<file path="config.mk">
export PLATFORM = asap7
export DESIGN_NAME = nnacc_sync_fifo
export DESIGN_NICKNAME = d
export VERILOG_FILES = /design/src/rtl/nnacc_sync_fifo.sv
export SDC_FILE = /design/constraint.sdc
export NUM_CORES = 1
export LEC_CHECK = 0
export BUFFER_PORTS_ARGS = -buffer_cell BUFx2_ASAP7_75t_R
export CORE_ASPECT_RATIO = 1.25
export CORE_MARGIN = 2
export CORE_UTILIZATION = 55
export CORNER = BC
export DETAILED_ROUTE_END_ITERATION = 16
export PLACE_DENSITY = 0.74
export SLEW_MARGIN = 25
export SYNTH_ARGS = -nofsm -noshare
export SYNTH_HDL_FRONTEND = slang
export SYNTH_SLANG_ARGS = --single-unit
export TNS_END_PERCENT = 20
</file>
<file path="constraint.sdc">
# times in ps, capacitances in fF
create_clock -name sys_clk -period 670 [get_ports sys_clk]
set_clock_uncertainty 5 [all_clocks]
set_input_delay 134 -clock sys_clk [delete_from_list [all_inputs] [get_ports sys_clk]]
set_output_delay 134 -clock sys_clk [all_outputs]
set_load 3 [all_outputs]
</file>
<file path="src/rtl/nnacc_sync_fifo.sv">
// nnacc_sync_fifo: parametrised synchronous FIFO with standard or first-word-fall-through read
module nnacc_sync_fifo #(
  parameter int DATA_WIDTH = 32,
  parameter int ADDR_WIDTH = 4,
  parameter int FWFT       = 0,
  parameter int AFULL_TH   = 12,
  parameter int AEMPTY_TH  = 2
) (
  input  logic                  sys_clk,
  input  logic                  sys_rst,
  input  logic [DATA_WIDTH-1:0] data_in,
  input  logic                  wr_en,
  input  logic                  rd_en,
  input  logic                  clr_err,
  output logic [DATA_WIDTH-1:0] data_out,
  output logic                  rd_valid,
  output logic                  full,
  output logic                  empty,
  output logic                  almost_full,
  output logic                  almost_empty,
  output logic [ADDR_WIDTH:0]   count,
  output logic                  overflow,
  output logic                  underflow
);
  localparam int DEPTH = 1 << ADDR_WIDTH;
  localparam logic [ADDR_WIDTH:0] DEPTH_C = (ADDR_WIDTH+1)'(DEPTH);
  localparam logic [ADDR_WIDTH:0] AF_C    = (ADDR_WIDTH+1)'(AFULL_TH);
  localparam logic [ADDR_WIDTH:0] AE_C    = (ADDR_WIDTH+1)'(AEMPTY_TH);
  logic [DATA_WIDTH-1:0] mem_q [DEPTH];
  logic [ADDR_WIDTH-1:0] wr_ptr_q, wr_ptr_d, rd_ptr_q, rd_ptr_d;
  logic [ADDR_WIDTH:0]   count_q, count_d;
  logic [DATA_WIDTH-1:0] dout_q, dout_d;
  logic                  rv_q, rv_d, ovf_q, ovf_d, udf_q, udf_d;
  logic                  wr_acc, rd_acc;
  assign full         = count_q == DEPTH_C;
  assign empty        = count_q == '0;
  assign almost_full  = count_q >= AF_C;
  assign almost_empty = count_q <= AE_C;
  assign count        = count_q;
  assign overflow     = ovf_q;
  assign underflow    = udf_q;
  assign wr_acc       = wr_en & ~full;
  assign rd_acc       = rd_en & ~empty;
  // In FWFT mode the head word is presented straight from storage; otherwise a popped word is registered
  assign data_out     = (FWFT != 0) ? mem_q[rd_ptr_q] : dout_q;
  assign rd_valid     = (FWFT != 0) ? ~empty : rv_q;
  // Next-state: pointers wrap naturally, count moves only on an unmatched access, errors are sticky with set winning over clear
  always_comb begin
    wr_ptr_d = wr_acc ? wr_ptr_q + 1'b1 : wr_ptr_q;
    rd_ptr_d = rd_acc ? rd_ptr_q + 1'b1 : rd_ptr_q;
    count_d  = (wr_acc & ~rd_acc) ? count_q + 1'b1 : (rd_acc & ~wr_acc) ? count_q - 1'b1 : count_q;
    dout_d   = (rd_acc && FWFT == 0) ? mem_q[rd_ptr_q] : dout_q;
    rv_d     = rd_acc && FWFT == 0;
    ovf_d    = (wr_en & full) | (ovf_q & ~clr_err);
    udf_d    = (rd_en & empty) | (udf_q & ~clr_err);
  end
  // Storage array, deliberately left out of reset
  always_ff @(posedge sys_clk) begin
    if (wr_acc) mem_q[wr_ptr_q] <= data_in;
  end
  // Control and output registers; reset overrides any access in the same cycle
  always_ff @(posedge sys_clk) begin
    if (sys_rst) begin
      wr_ptr_q <= '0;
      rd_ptr_q <= '0;
      count_q  <= '0;
      dout_q   <= '0;
      rv_q     <= 1'b0;
      ovf_q    <= 1'b0;
      udf_q    <= 1'b0;
    end else begin
      wr_ptr_q <= wr_ptr_d;
      rd_ptr_q <= rd_ptr_d;
      count_q  <= count_d;
      dout_q   <= dout_d;
      rv_q     <= rv_d;
      ovf_q    <= ovf_d;
      udf_q    <= udf_d;
    end
  end
endmodule
</file>
## After elaboration in Yosys (flattened, before gate mapping)

Memory sizes are Yosys's and may differ from the RTL's. A register that Yosys moved wholly into a read port is not among the register bits.
Cells that the tools add are included.

| storage, ports and cells | value |
|---|---|
| output and inout port bits | 44 |
| register bits after elaboration | 16 |
| input port bits | 37 |
| word-level logic and storage cells | 35 |
| memories | 1 |
| bits in writable memories | 512 |

| operators by class | value |
|---|---|
| $add $sub $neg | 4 |
| order comparisons | 2 |
| reduce and logical (&&, ||, !) cells | 2 |
| bitwise gates (word level) | 15 |
| muxes and demuxes | 4 |
| equality and inequality tests | 1 |

Memories:

| memory | depth | width | rd ports | clocked after memory_dff | wr ports | line | text |
|---|---|---|---|---|---|---|---|
| mem_q | 16 | 32 | 1 | 1 | 1 | 29 | `logic [DATA_WIDTH-1:0] mem_q [DEPTH];` |

Operators by type and width:

| operator | number |
|---|---|
| two-way mux 5 bit | 2 |
| adder 4 x 1 -> 4 bit (second input constant) | 2 |
| AND 1 bit | 8 |
| adder 5 x 1 -> 5 bit (second input constant) | 1 |
| == test 5 bit (second input constant) | 1 |
| greater-or-equal comparator 5 x 4 -> 1 bit (second input constant) | 1 |
| less-or-equal comparator 5 x 2 -> 1 bit (second input constant) | 1 |
| zero test 5 bit | 1 |
| inverter 1 bit | 5 |
| subtractor 5 x 1 -> 5 bit (second input constant) | 1 |
| two-way mux 1 bit | 2 |
| OR 1 bit | 2 |
| nonzero test 2 bit | 1 |

## Longest topological paths before layout

Gate-level depths: netlist (run 1).

| logic depth | value |
|---|---|
| depth after elaboration | 7 |
| mapped depth | 13 |
| depth with buffers taken out | 10 |

## Worst setup path after synthesis (run 1)

OpenSTA, ideal clock, no wires.

| timing | value |
|---|---|
| path kind | input to register |
| from | in rd_en |
| to | reg count_q[3] (netlist: count[3]) |
| path slack | 307.7 ps |
| arrival | 341.9 ps |
| stages on the path | 12 |
| data required time | 649.6 ps |
| cells stage by stage | INVx1 > OR2x2 > BUFx2 > BUFx2 > NAND2x1 > INVx1 > FAx1 > FAx1 > INVx1 > AND3x1 > OR3x1 > AOI21x1 |

| between the ends | value |
|---|---|
| longest elaborated chain between the ends | 4 |
| elaborated cells on any way between the ends | 6 |
| classes of those cells | mux (1); bitwise (4); reduce/logical (1) |

RTL lines:

| element | line | text |
|---|---|---|
| start: declaration | 13 | `input logic rd_en,` |
| AND 1 bit * | 43 | `assign rd_acc = rd_en & ~empty;` |
| inverter 1 bit | 51 | `count_d = (wr_acc & ~rd_acc) ? count_q + 1'b1 : (rd_acc & ~wr_acc) ? count_q - 1'b1 : count_q;` |
| AND 1 bit | 51 |  |
| two-way mux 5 bit or nonzero test 2 bit (tied branches) | -- |  |
| end signal: assignment | 74 | `count_q <= count_d;` |
| end: declaration | 31 | `logic [ADDR_WIDTH:0] count_q, count_d;` |

Mark *: on every way between the ends. The rest lies on a longest branch, timed or not.
A chain may end at the register's enable or synchronous reset.

==> results of run 1 <==
stage by stage:
step                      instance area [um^2]  hold WS, ps  total power [mW]
after floorplan                            375         39.1              3.18
after global placement                     365         39.8              3.35
after detailed placement                   366         39.7              3.37
after CTS                                  378         40.2              4.25
after global routing                       378         41.3              4.36
final                                      378         40.0              4.25
worst paths after layout:
kind                       from       endpoint  slack [ps]  cells after the start
setup reg to reg    rd_ptr_q[0]    data_out[5]         299                      6
hold reg to reg   mem_q[11][18]  mem_q[11][18]          40                      2
hold / removal    mem_q[11][18]  mem_q[11][18]          40                      2
setup / recovery    rd_ptr_q[0]    data_out[5]         299                      6
final cells by class:
class                      instances  area (um^2)
fill                            3303          295
multi-input combinational       1798          176
sequential                       560          163
inverter                         255         11.2
clock buffer                      42         11.1
timing repair buffer             111         9.30
tap                              214         6.24
clock inverter                     7        0.977
power by group through the flow:
stage | combinational, mW | sequential [mW] | clock [mW]
floorplan | 1.30 | 1.88 | 0
global placement | 1.42 | 1.93 | 0
detailed placement | 1.43 | 1.93 | 0
CTS | 1.44 | 1.89 | 0.922
global route | 1.51 | 1.90 | 0.954
finish | 1.44 | 1.89 | 0.921
flip-flops by register name (all words and copies together), names as in the netlist:
| register | cells |
|---|---|
| mem_q | 512 |
| data_out | 32 |
| count | 5 |
| rd_ptr_q | 4 |
| wr_ptr_q | 4 |
| overflow | 1 |
| rd_valid | 1 |
| underflow | 1 |
critical path, cell delays in order, from the launching register on:
cell,delay (ps)
DFFHQNx3,93
INVx2,62
BUFx3,52
OA211x2,50
OA33x2,29
AO21x1,17
OA211x2,26
cells by family after synthesis:
family,Yosys count,share of synthesized area
xor gates and xnor gates,5,0.00214
AOI/OAI and AO/OA,905,0.254
DFF,560,0.436
and+or+nand+nor,886,0.209
buffers and inverters,515,0.0978
adders and majority gates,2,0.00109
cell usage after synthesis:
cell type,n,area (um^2)
OA211x2,228,26.6
OR3x1,58,5.07
AO221x1,14,2.04
AO21x1,356,31.1
AND3x1,14,1.22
FAx1,2,0.408
AOI21x1,2,0.233
BUFx4f,8,0.933
XNOR2x2,5,0.802
OR2x2,3,0.262
BUFx2,175,12.8
DFFHQNx1,560,163
AND5x1,5,0.583
AND2x2,68,5.95
OA21x2,103,10.5
AO21x2,144,14.7
AO32x1,2,0.233
OR5x1,5,0.583
NAND2x1,304,26.6
AND4x2,5,0.583
BUFx3,29,2.54
NOR2x1,419,36.7
BUFx12f,19,4.99
BUFx6f,29,4.23
AOI211x1,1,0.175
AND5x2,1,0.292
AOI221x1,28,5.72
OA33x2,24,3.50
OAI21x1,3,0.350
AND4x1,4,0.408
INVx1,254,11.1
INVx2,1,0.0583
metal layers:
layer / GRT usage / wire [um] / up-vias
M5: 0.0130 / 132 / 0
M2: 0.246 / 3040 / 13400
M1: - / - / 9295
M7: 0 / 0 / -
M3: 0.209 / 3850 / 1363
M4: 0.0177 / 804 / 117
M6: 0 / 0 / 0
==> summary.md, run 1 <==
| Metric | Value |
|---|---|
| # port buffers | 80 |
| DP HPWL | 4.58 mm |
| Die area | 907 um^2 |
| Drt first pass iters | 4 |
| Tot GR Track Use | 0.100 |
| Clock root buffer | BUFx8 |
| ANT nets after route | 0 |
| Tcrit/Tclk final | 0.553 |
| CP max FO | 50 |
| GPL Wtd Cong | approximately 0.55 |
| Max clock buf depth | 3 |
| Worst path required time | 738 ps |
| Largest net degree at the start of global routing | about 150 |
| Sw Ratio | 0.307 |
| Highest Clock Rate | ~2700 MHz |
| Antenna Cells | 0 |
| Worst-margin pin slew | approximately 230 ps |
| Register area share after synthesis | 0.436 |
| Vias in the first global route | 21,400 |
| Synth Instances | 2,873 |
| Worst Path Arrival | about 440 ps |
| Wire per inst | 2.62 um |
| WS Path Type | reg2reg |
| Post-CTS Hold Fix Bufs | 0 |
| Via count | 24,200 |
| CTS tree | built |
| Die width | 27.3 um |
| Worst setup SP type | register |
| Clk pwr share | 0.217 |
| IO Count | 81 |
| Max-Slew Margin vs Limit | 0.271 |
| Worst Hold Class | reg2reg |
| Final cell count without fillers | 2,987 |
| DRC errors left | 0 |
| Internal Power | 2.95 mW |
| Post-Place Setup Slack | 261 ps |
| Post-Route WL | 7.83 mm |
| Grt total ovfl | 0 |
| Die H | 33.2 um |
| Clock Latency Late Sink | 78 ps |
| CTS Buf Count | 27 |
| Placed insts | 2,938 |
| Setup TNS | 0 ps |
| RSZ-0062 raised after global routing | no |
| Initial DRC count | 708 |
| Comb pwr share | 0.340 |
| PnR worst setup slack | 299 ps |
| Final nets | ~2,800 |
| Setup crit end kind | register |
| Post-CTS setup buffer count | 0 |
| Leakage power | 241 nW |
| #FFs+latches synth | 560 |
| Pwr dens | 11,300 nW/um^2 |
| Mapped cell area | approximately 370 um^2 |
| Sequential power share | 0.444 |
| Core area | slightly below 700 um^2 |
| P_sw | between 1 and 1.5 mW |
| Peak supply drop | 0.00501 V |
| # rows | 107 |
| Global-route wire length before repair | 11.8 mm |
| Fin. Hold Viols | 0 |
| Quantity of gates resized following cts | 0 |
| Commonest cells after routing, fill and taps aside | 558 x DFFHQNx1, 419 x NOR2x1, 356 x AO21x1, 304 x NAND2x1, 253 x INVx1 |
| Max-Cap Viols | 0 |
| Commonest non-fill, non-tap cell in the layout | DFFHQNx1 |
| Status | finished clean |
| Util after Layout | 0.562 |
| Clock-pin slew on the worst setup and hold paths | 20 ps |
| Final setup viols | 0 |
| Share of post-route cells with drive strength above 1 | 0.273 |
| Ys Warns | 1 |
| Vias per inst | roughly 8.1 |
| Clk sinks | 560 |
| Synth cell types | 32 |
| Syn nets | just under 3,000 |
| Synthesis-to-layout area growth | 0.864% |
| Mean Syn Cell Area | 0.130 um^2 |
| H-tree depth | 1 |
| Initial Utilization | 0.557 |
| Slew Limit Fails | 0 |
| Tmin final | roughly 370 ps |
Power figures use the tool's default switching activity.
==> run 2, diff against run 1 <==
ABC_AREA = 1   (was not set)
PLACE_DENSITY = 0.77   (was 0.74)
clock period = 336 ps   (was 670 ps; I/O delays follow)
==> run 2 against run 1 <==
Effect of this change: global-route usage is 0.35 points higher; power is 86% higher; count of clock-buffer cells in the layout is 2 higher; critical endpoint is now mem_q[8][27]; hold slack worse by 35 ps; sequential share of layout area is 4.1 points lower; die area is 6.8% higher; worst setup slack worse by 250 ps; critical path depth is 2 higher; register-to-register slack worse by 250 ps; utilization is 1.6 points higher; critical path type unchanged.
==> summary.md, run 2 <==
| Metric | Value |
|---|---|
| Setup crit end kind | register |
| Status | finished clean |
| Fraction of synthesized cell area taken by the top area cell type | 0.404 |
| Vias in the first global route | approximately 25,000 |
| Peak supply drop | 0.00827 V |
| Max-Cap Viols | 0 |
| WS Path Type | reg2reg |
| Max-Slew Margin vs Limit | 0.388 |
| Synth cell types | 31 |
| Hold slack final | between 4 and 5 ps |
| Setup TNS | 0 ps |
| Via count | 26,600 |
| Worst-margin pin slew | 196 ps |
| Core area | 723 um^2 |
| HP Start | data_in[28] |
| Register area share after synthesis | 0.404 |
| Synth top area cells | DFFHQNx1 40%, NOR2x1 11%, AO21x1 8.9% |
| Slew Limit Fails | 0 |
| Reg2reg path depth | 8 |
| WHS Path Cells | 2 |
| Top post-synthesis cells by count | 560 x DFFHQNx1, 494 x NOR2x1, 465 x INVx1, 410 x AO21x1, 361 x NAND2x1 |
| Tmin final | around 290 ps |
| Grt total ovfl | 0 |
| Compound-gate portion of the synthesized area | 0.282 |
| Vias per inst | 7.61 |
| Post-synth ARST share | 0 |
| M4 routed WL | 887 um |
| Global-route wire length before repair | 13.2 mm |
| Worst Hold Path EP | mem_q[7][28] |
| Fillers | 3,630 |
| CTS Buf Count | 28 |
| Commonest non-fill, non-tap cell in the layout | DFFHQNx1 |
| Final setup viols | 0 |
| Largest family of logic cells by synthesized area | compound AO/OA/AOI/OAI gates |
| Clock Latency Late Sink | 79 ps |
| Die width | 28.2 um |
| Simple-gate share of the synthesized area | 0.210 |
| CTS tree | built |
| Clock root buffer | BUFx8 |
| Leakage power | 269 nW |
| Max clock buf depth | 3 |
| IO Count | 81 |
| Pwr dens | 18,900 nW/um^2 |
| # port buffers | 80 |
| DP HPWL | 5.51 mm |
| Fin. Hold Viols | 0 |
| Worst Path Arrival | 346 ps |
| Primary FF master, synth | DFFHQNx1 |
| Drt first pass iters | 5 |
| Tcrit/Tclk final | 0.852 |
| Tot GR Track Use | 0.104 |
| Multi-input gate area | 200 um^2 |
| #FFs+latches synth | 560 |
| Mean Syn Cell Area | ~0.12 um^2 |
| Highest Clock Rate | about 3500 MHz |
| Synth Instances | 3,294 |
| Clock-pin slew on the worst setup and hold paths | 15 ps |
| RSZ-0062 raised after global routing | no |
| Initial DRC count | 540 |
| Reg-to-reg startpoint | count[0] |
| DRC errors left | 0 |
| Register area | 163 um^2 |
| ANT nets after route | 0 |
| Die area | 968 um^2 |
| Worst setup SP type | register |
| Post-CTS setup buffer count | 0 |
| R2r setup slk | 50 ps |
| Xor-xnor portion of the synthesized cell area | 0.000397 |
| Clk sinks | between 500 and 600 |
| H-tree depth | 1 |
| Top-count cell post-synth | DFFHQNx1 |
| Post-Place Setup Slack | 55.7 ps |
| Largest net degree at the start of global routing | 69 |
| Antenna Cells | 0 |
| Commonest cells after routing, fill and taps aside | 557 x DFFHQNx1, 494 x NOR2x1, 463 x INVx1, 410 x AO21x1, 361 x NAND2x1 |
| Yosys top cell by area | DFFHQNx1 |
| M3 wire length | 4.45 mm |
| Mapped cell area | 404 um^2 |
| Biggest register | mem_q |
| Worst Hold Class | in2reg |
| WL M2 | 3.10 mm |
| Die H | 34.3 um |
| Synthesis-to-layout area growth | 3.44% |
| Share of post-route cells with drive strength above 1 | 0.145 |
| Ys Warns | 1 |
| Final nets | between 3,000 and 4,000 |
| Max reg flops | 512 |
| Initial Utilization | 0.558 |
| CP max FO | 24 |
| Post-Route WL | 8.57 mm |
| # rows | ~110 |
| Worst path required time | 396 ps |
| Syn nets | 3,333 |
| FF-to-FF End | mem_q[8][27] |
| Adder-cell area share of the yosys netlist | 0.00101 |
| GPL Wtd Cong | 0.566 |
| PnR worst setup slack | about 50 ps |
| Wire per inst | between 2 and 2.5 um |
[run 2: cell count changes after synthesis, sizes merged, moves of 28 or more]
cell	before	now
AOI21	2	269
OA211	228	1
INV	255	469
OAI21	3	194
OA21	103	217
AO21	500	410
NOR2	419	495
NAND2	304	363
OR3	58	0
AND2	68	12
NAND3	0	38
AOI221	28	0
[run 2: per-layer routing]
layer  GRT usage  part of all wire
M5        0.0132             0.016
M3         0.230              0.52
M4        0.0172              0.10
M2         0.239              0.36
M7             0                 0
M6             0                 0
[run 2: cell families (layout without fill, tap and decap cells)]
group | count (synthesis) | count (layout)
compound gates | 1104 | 1104
flops | 560 | 560
buf+inv | 708 | 680
xor+xnor | 1 | 1
fa+ha+maj | 2 | 2
simple gates | 919 | 919
[run 2: repair_timing]
action | in CTS | in global routing
hold endpoints to repair | 15 | 4
resized for setup | 0 | 0
hold buffers | 5 | 2
[run 2: power breakdown]
| group | internal, mW | switching [mW] | leakage, nW |
|---|---|---|---|
| clock | 0.964 | 0.904 | 11.8 |
| sequential | 3.20 | 0.208 | 86.8 |
| combinational | 1.01 | 1.63 | 170 |
[run 2: worst max-delay path, cell delays in order, from the launching register on]
cell	delay, ps
DFFHQNx1	53
NAND2x2	22
NOR2x1	14
AOI21x1	20
BUFx6f	31
NAND3x2	45
BUFx6f	31
NOR2x1	9
AO21x1	14
[run 2: metrics by stage]
| step | utilization | cells | instance area (um^2) | total power [mW] |
|---|---|---|---|---|
| 2_1_floorplan | - | 3294 | 404 | 5.76 |
| 3_3_place_gp | 0.559 | 3430 | 405 | 6.09 |
| 3_5_place_dp | 0.559 | 3430 | 405 | 6.12 |
| 4_1_cts | 0.577 | 3486 | 418 | 7.92 |
| 5_1_grt | 0.577 | 3488 | 418 | 8.12 |
| 6_report | 0.577 | 3488 | 418 | 7.91 |
[run 2: worst max path at each step]
stage	start	endpoint	slack, ps
global placement	wr_en	count[4]	57
CTS	count[0]	full	52
global route	count[0]	mem_q[8][16]	42
floorplan	count[0]	count[3]	47
finish	count[0]	mem_q[8][27]	50
detailed placement	wr_en	count[4]	56
[run 2: final cells by class]
cell class              instances  area share
repair buffers                160      0.0345
well taps                     222      0.0155
multi-input cells            2026       0.480
flip-flops and latches        560       0.391
inverters                     469      0.0495
clock inverters                 7     0.00276
clock buffers                  44      0.0272
==> run 3, diff against run 2 <==
RECOVER_POWER = 25   (was not set)
==> run 3 against run 2 <==
Effect of this change: clock power is essentially flat; register-to-register slack lost 22 ps; worst setup slack lost 22 ps; highest routed layer unchanged; largest cell class unchanged; die area is the same; cell area shrank 0.58%; fmax shrank 7.2%; critical endpoint is now mem_q[4][11]; final cell count is the same; count of clock-buffer cells in the layout is the same.
==> summary.md, run 3 (same netlist as run 2, synthesis figures left out) <==
| Metric | Value |
|---|---|
| Worst path required time | 397 ps |
| Clock-pin slew on the worst setup and hold paths | 16 ps |
| Initial Utilization | 0.558 |
| Highest Clock Rate | 3240 MHz |
| Largest net degree at the start of global routing | 69 |
| Via count | around 27,000 |
| Fillers | 3,671 |
| Tot GR Track Use | 0.104 |
| CP Depth | 8 |
| CTS tree | built |
| Final nets | 3,284 |
| Setup crit end kind | register |
| Clock root buffer | BUFx8 |
| Util after Layout | 0.574 |
| CTS Buf Count | 28 |
| DRC errors left | 0 |
| Worst Hold Class | in2reg |
| H-tree depth | 1 |
| Quantity of gates resized following cts | 0 |
| Slew Limit Fails | 0 |
| Die H | 34.3 um |
| Setup crit start | count[0] |
| Reg2reg path depth | 8 |
| Setup TNS | 0 ps |
| CP dominant cell by count | NAND2x1 |
| Commonest cells after routing, fill and taps aside | 558 x DFFHQNx1, 494 x NOR2x1, 464 x INVx1, 410 x AO21x1, 363 x NAND2x1 |
| Fin. Hold Viols | 0 |
| Worst-margin pin slew | 243 ps |
| Synthesis-to-layout area growth | 2.84% |
| # rows | around 110 |
| Worst Path Arrival | 369 ps |
| # port buffers | 80 |
| Peak supply drop | between 0.008 and 0.009 V |
| Share of post-route cells with drive strength above 1 | 0.140 |
| Die area | a little under 1000 um^2 |
| Reg-to-reg startpoint | count[0] |
| M4 routed WL | 880 um |
| Tmin final | roughly 300 ps |
| M3 wire length | 4.46 mm |
| RSZ-0062 raised after global routing | no |
| Max-Slew Margin vs Limit | 0.242 |
| Vias per inst | 7.64 |
| Worst setup SP type | register |
| Status | finished clean |
| Wire per inst | 2.46 um |
| Max-Cap Viols | 0 |
| GPL Wtd Cong | 0.566 |
| Initial DRC count | 590 |
| Max reg flops | 512 |
| Drt first pass iters | 5 |
| Pwr dens | 19,000 nW/um^2 |
| Final setup viols | 0 |
| IO Count | 81 |
| WS Path Type | reg2reg |
| ANT nets after route | 0 |
| Top layer used by detailed routing | M5 |
| Clk sinks | 560 |
| Max clock buf depth | 3 |
| Antenna Cells | 0 |
| Tcrit/Tclk final | 0.917 |
| Slowest library cell on the worst path | BUFx2 |
| Post-CTS Hold Fix Bufs | 5 |
| Die width | 28.2 um |
| Core area | slightly above 700 um^2 |
| Top Family by Delay on Critical Path | buffers and inverters |
| Post-Route WL | 8.58 mm |
| Buf+Inv Stages, Crit Path | 2 |
| Leakage power | 265 nW |
| Setup crit end | mem_q[4][11] |
| Commonest non-fill, non-tap cell in the layout | DFFHQNx1 |
| R2r setup slk | 28 ps |
| WL M2 | approximately 3.1 mm |
| FF-to-FF End | mem_q[4][11] |
| Biggest register | mem_q |
| Crit-path cells | NAND2x1 -> NOR2x1 -> AOI21x1 -> BUFx6f -> NAND3x2 -> BUFx2 -> NAND2x1 -> OA21x2 |
| Vias in the first global route | 24,700 |
| Max incr delay on CP | 58 ps |
| Grt total ovfl | 0 |
| Post-CTS setup buffer count | 0 |
| DP HPWL | 5.51 mm |
| CP max FO | 40 |
| Global-route wire length before repair | 13.2 mm |
| Clock Latency Late Sink | 80 ps |
## run 3: cell count changes in the layout (fill, tap and decap cells not counted), moves of 2 or more
cell     previous run  this run
NAND2x1           361       363
BUFx3              44        32
NAND2x2             2         0
NAND3x2            16         4
BUFx6f             29        22
NAND3x1            22        34
BUFx2              90       109
## run 3: worst register-to-register path: stages, from the launching register on
cell	delay, ps
DFFHQNx1	51
NAND2x1	29
NOR2x1	17
AOI21x1	17
BUFx6f	26
NAND3x2	23
BUFx2	58
NAND2x1	51
OA21x2	19
## run 3: cell type report
type / count / area (um^2) / share of cell area
clock inverter: 7 / 1.15 / 0.00277
multi-input combinational: 2026 / 199 / 0.478
timing repair buffer: 160 / 13.7 / 0.0331
inverter: 469 / 20.7 / 0.0497
tap: 222 / 6.47 / 0.0156
sequential: 560 / 163 / 0.393
clock buffer: 44 / 11.4 / 0.0273
## run 3: worst min path at each step
stage	startpoint	end	slack [ps]	cells after the start
2_1_floorplan	mem_q[8][10]	mem_q[8][10]	38	2
3_3_place_gp	mem_q[6][3]	mem_q[6][3]	39	2
3_5_place_dp	mem_q[7][22]	mem_q[7][22]	39	2
4_1_cts	data_in[23]	mem_q[4][23]	0.3	2
5_1_grt	data_in[28]	mem_q[4][28]	0.1	2
6_report	data_in[28]	mem_q[7][28]	4	2
## run 3: per-stage QoR
stage               total power, mW  std cells  cell area, um^2  worst slack (ps)  hold slack, ps
finish                         7.91       3488              415              27.8            3.57
global route                   8.11       3488              415              23.4           0.136
CTS                            7.92       3486              418              51.8           0.333
detailed placement             6.12       3430              405              55.7            39.2
global placement               6.09       3430              405              56.5            39.3
floorplan                      5.76       3294              404              46.7            38.3
## run 3: where the power goes
part / internal, mW / total (mW) / switching, mW / leakage [nW]
logic: 1.02 / 2.64 / 1.62 / 167
clock network: 0.964 / 1.87 / 0.907 / 11.8
registers: 3.20 / 3.40 / 0.207 / 86.7
## run 3: per-layer routing
layer	vias up	GRT usage
M7	-	0
M6	0	0
M5	0	0.0132
M4	104	0.0172
M3	1440	0.230
M2	14800	0.239
M1	10300	-
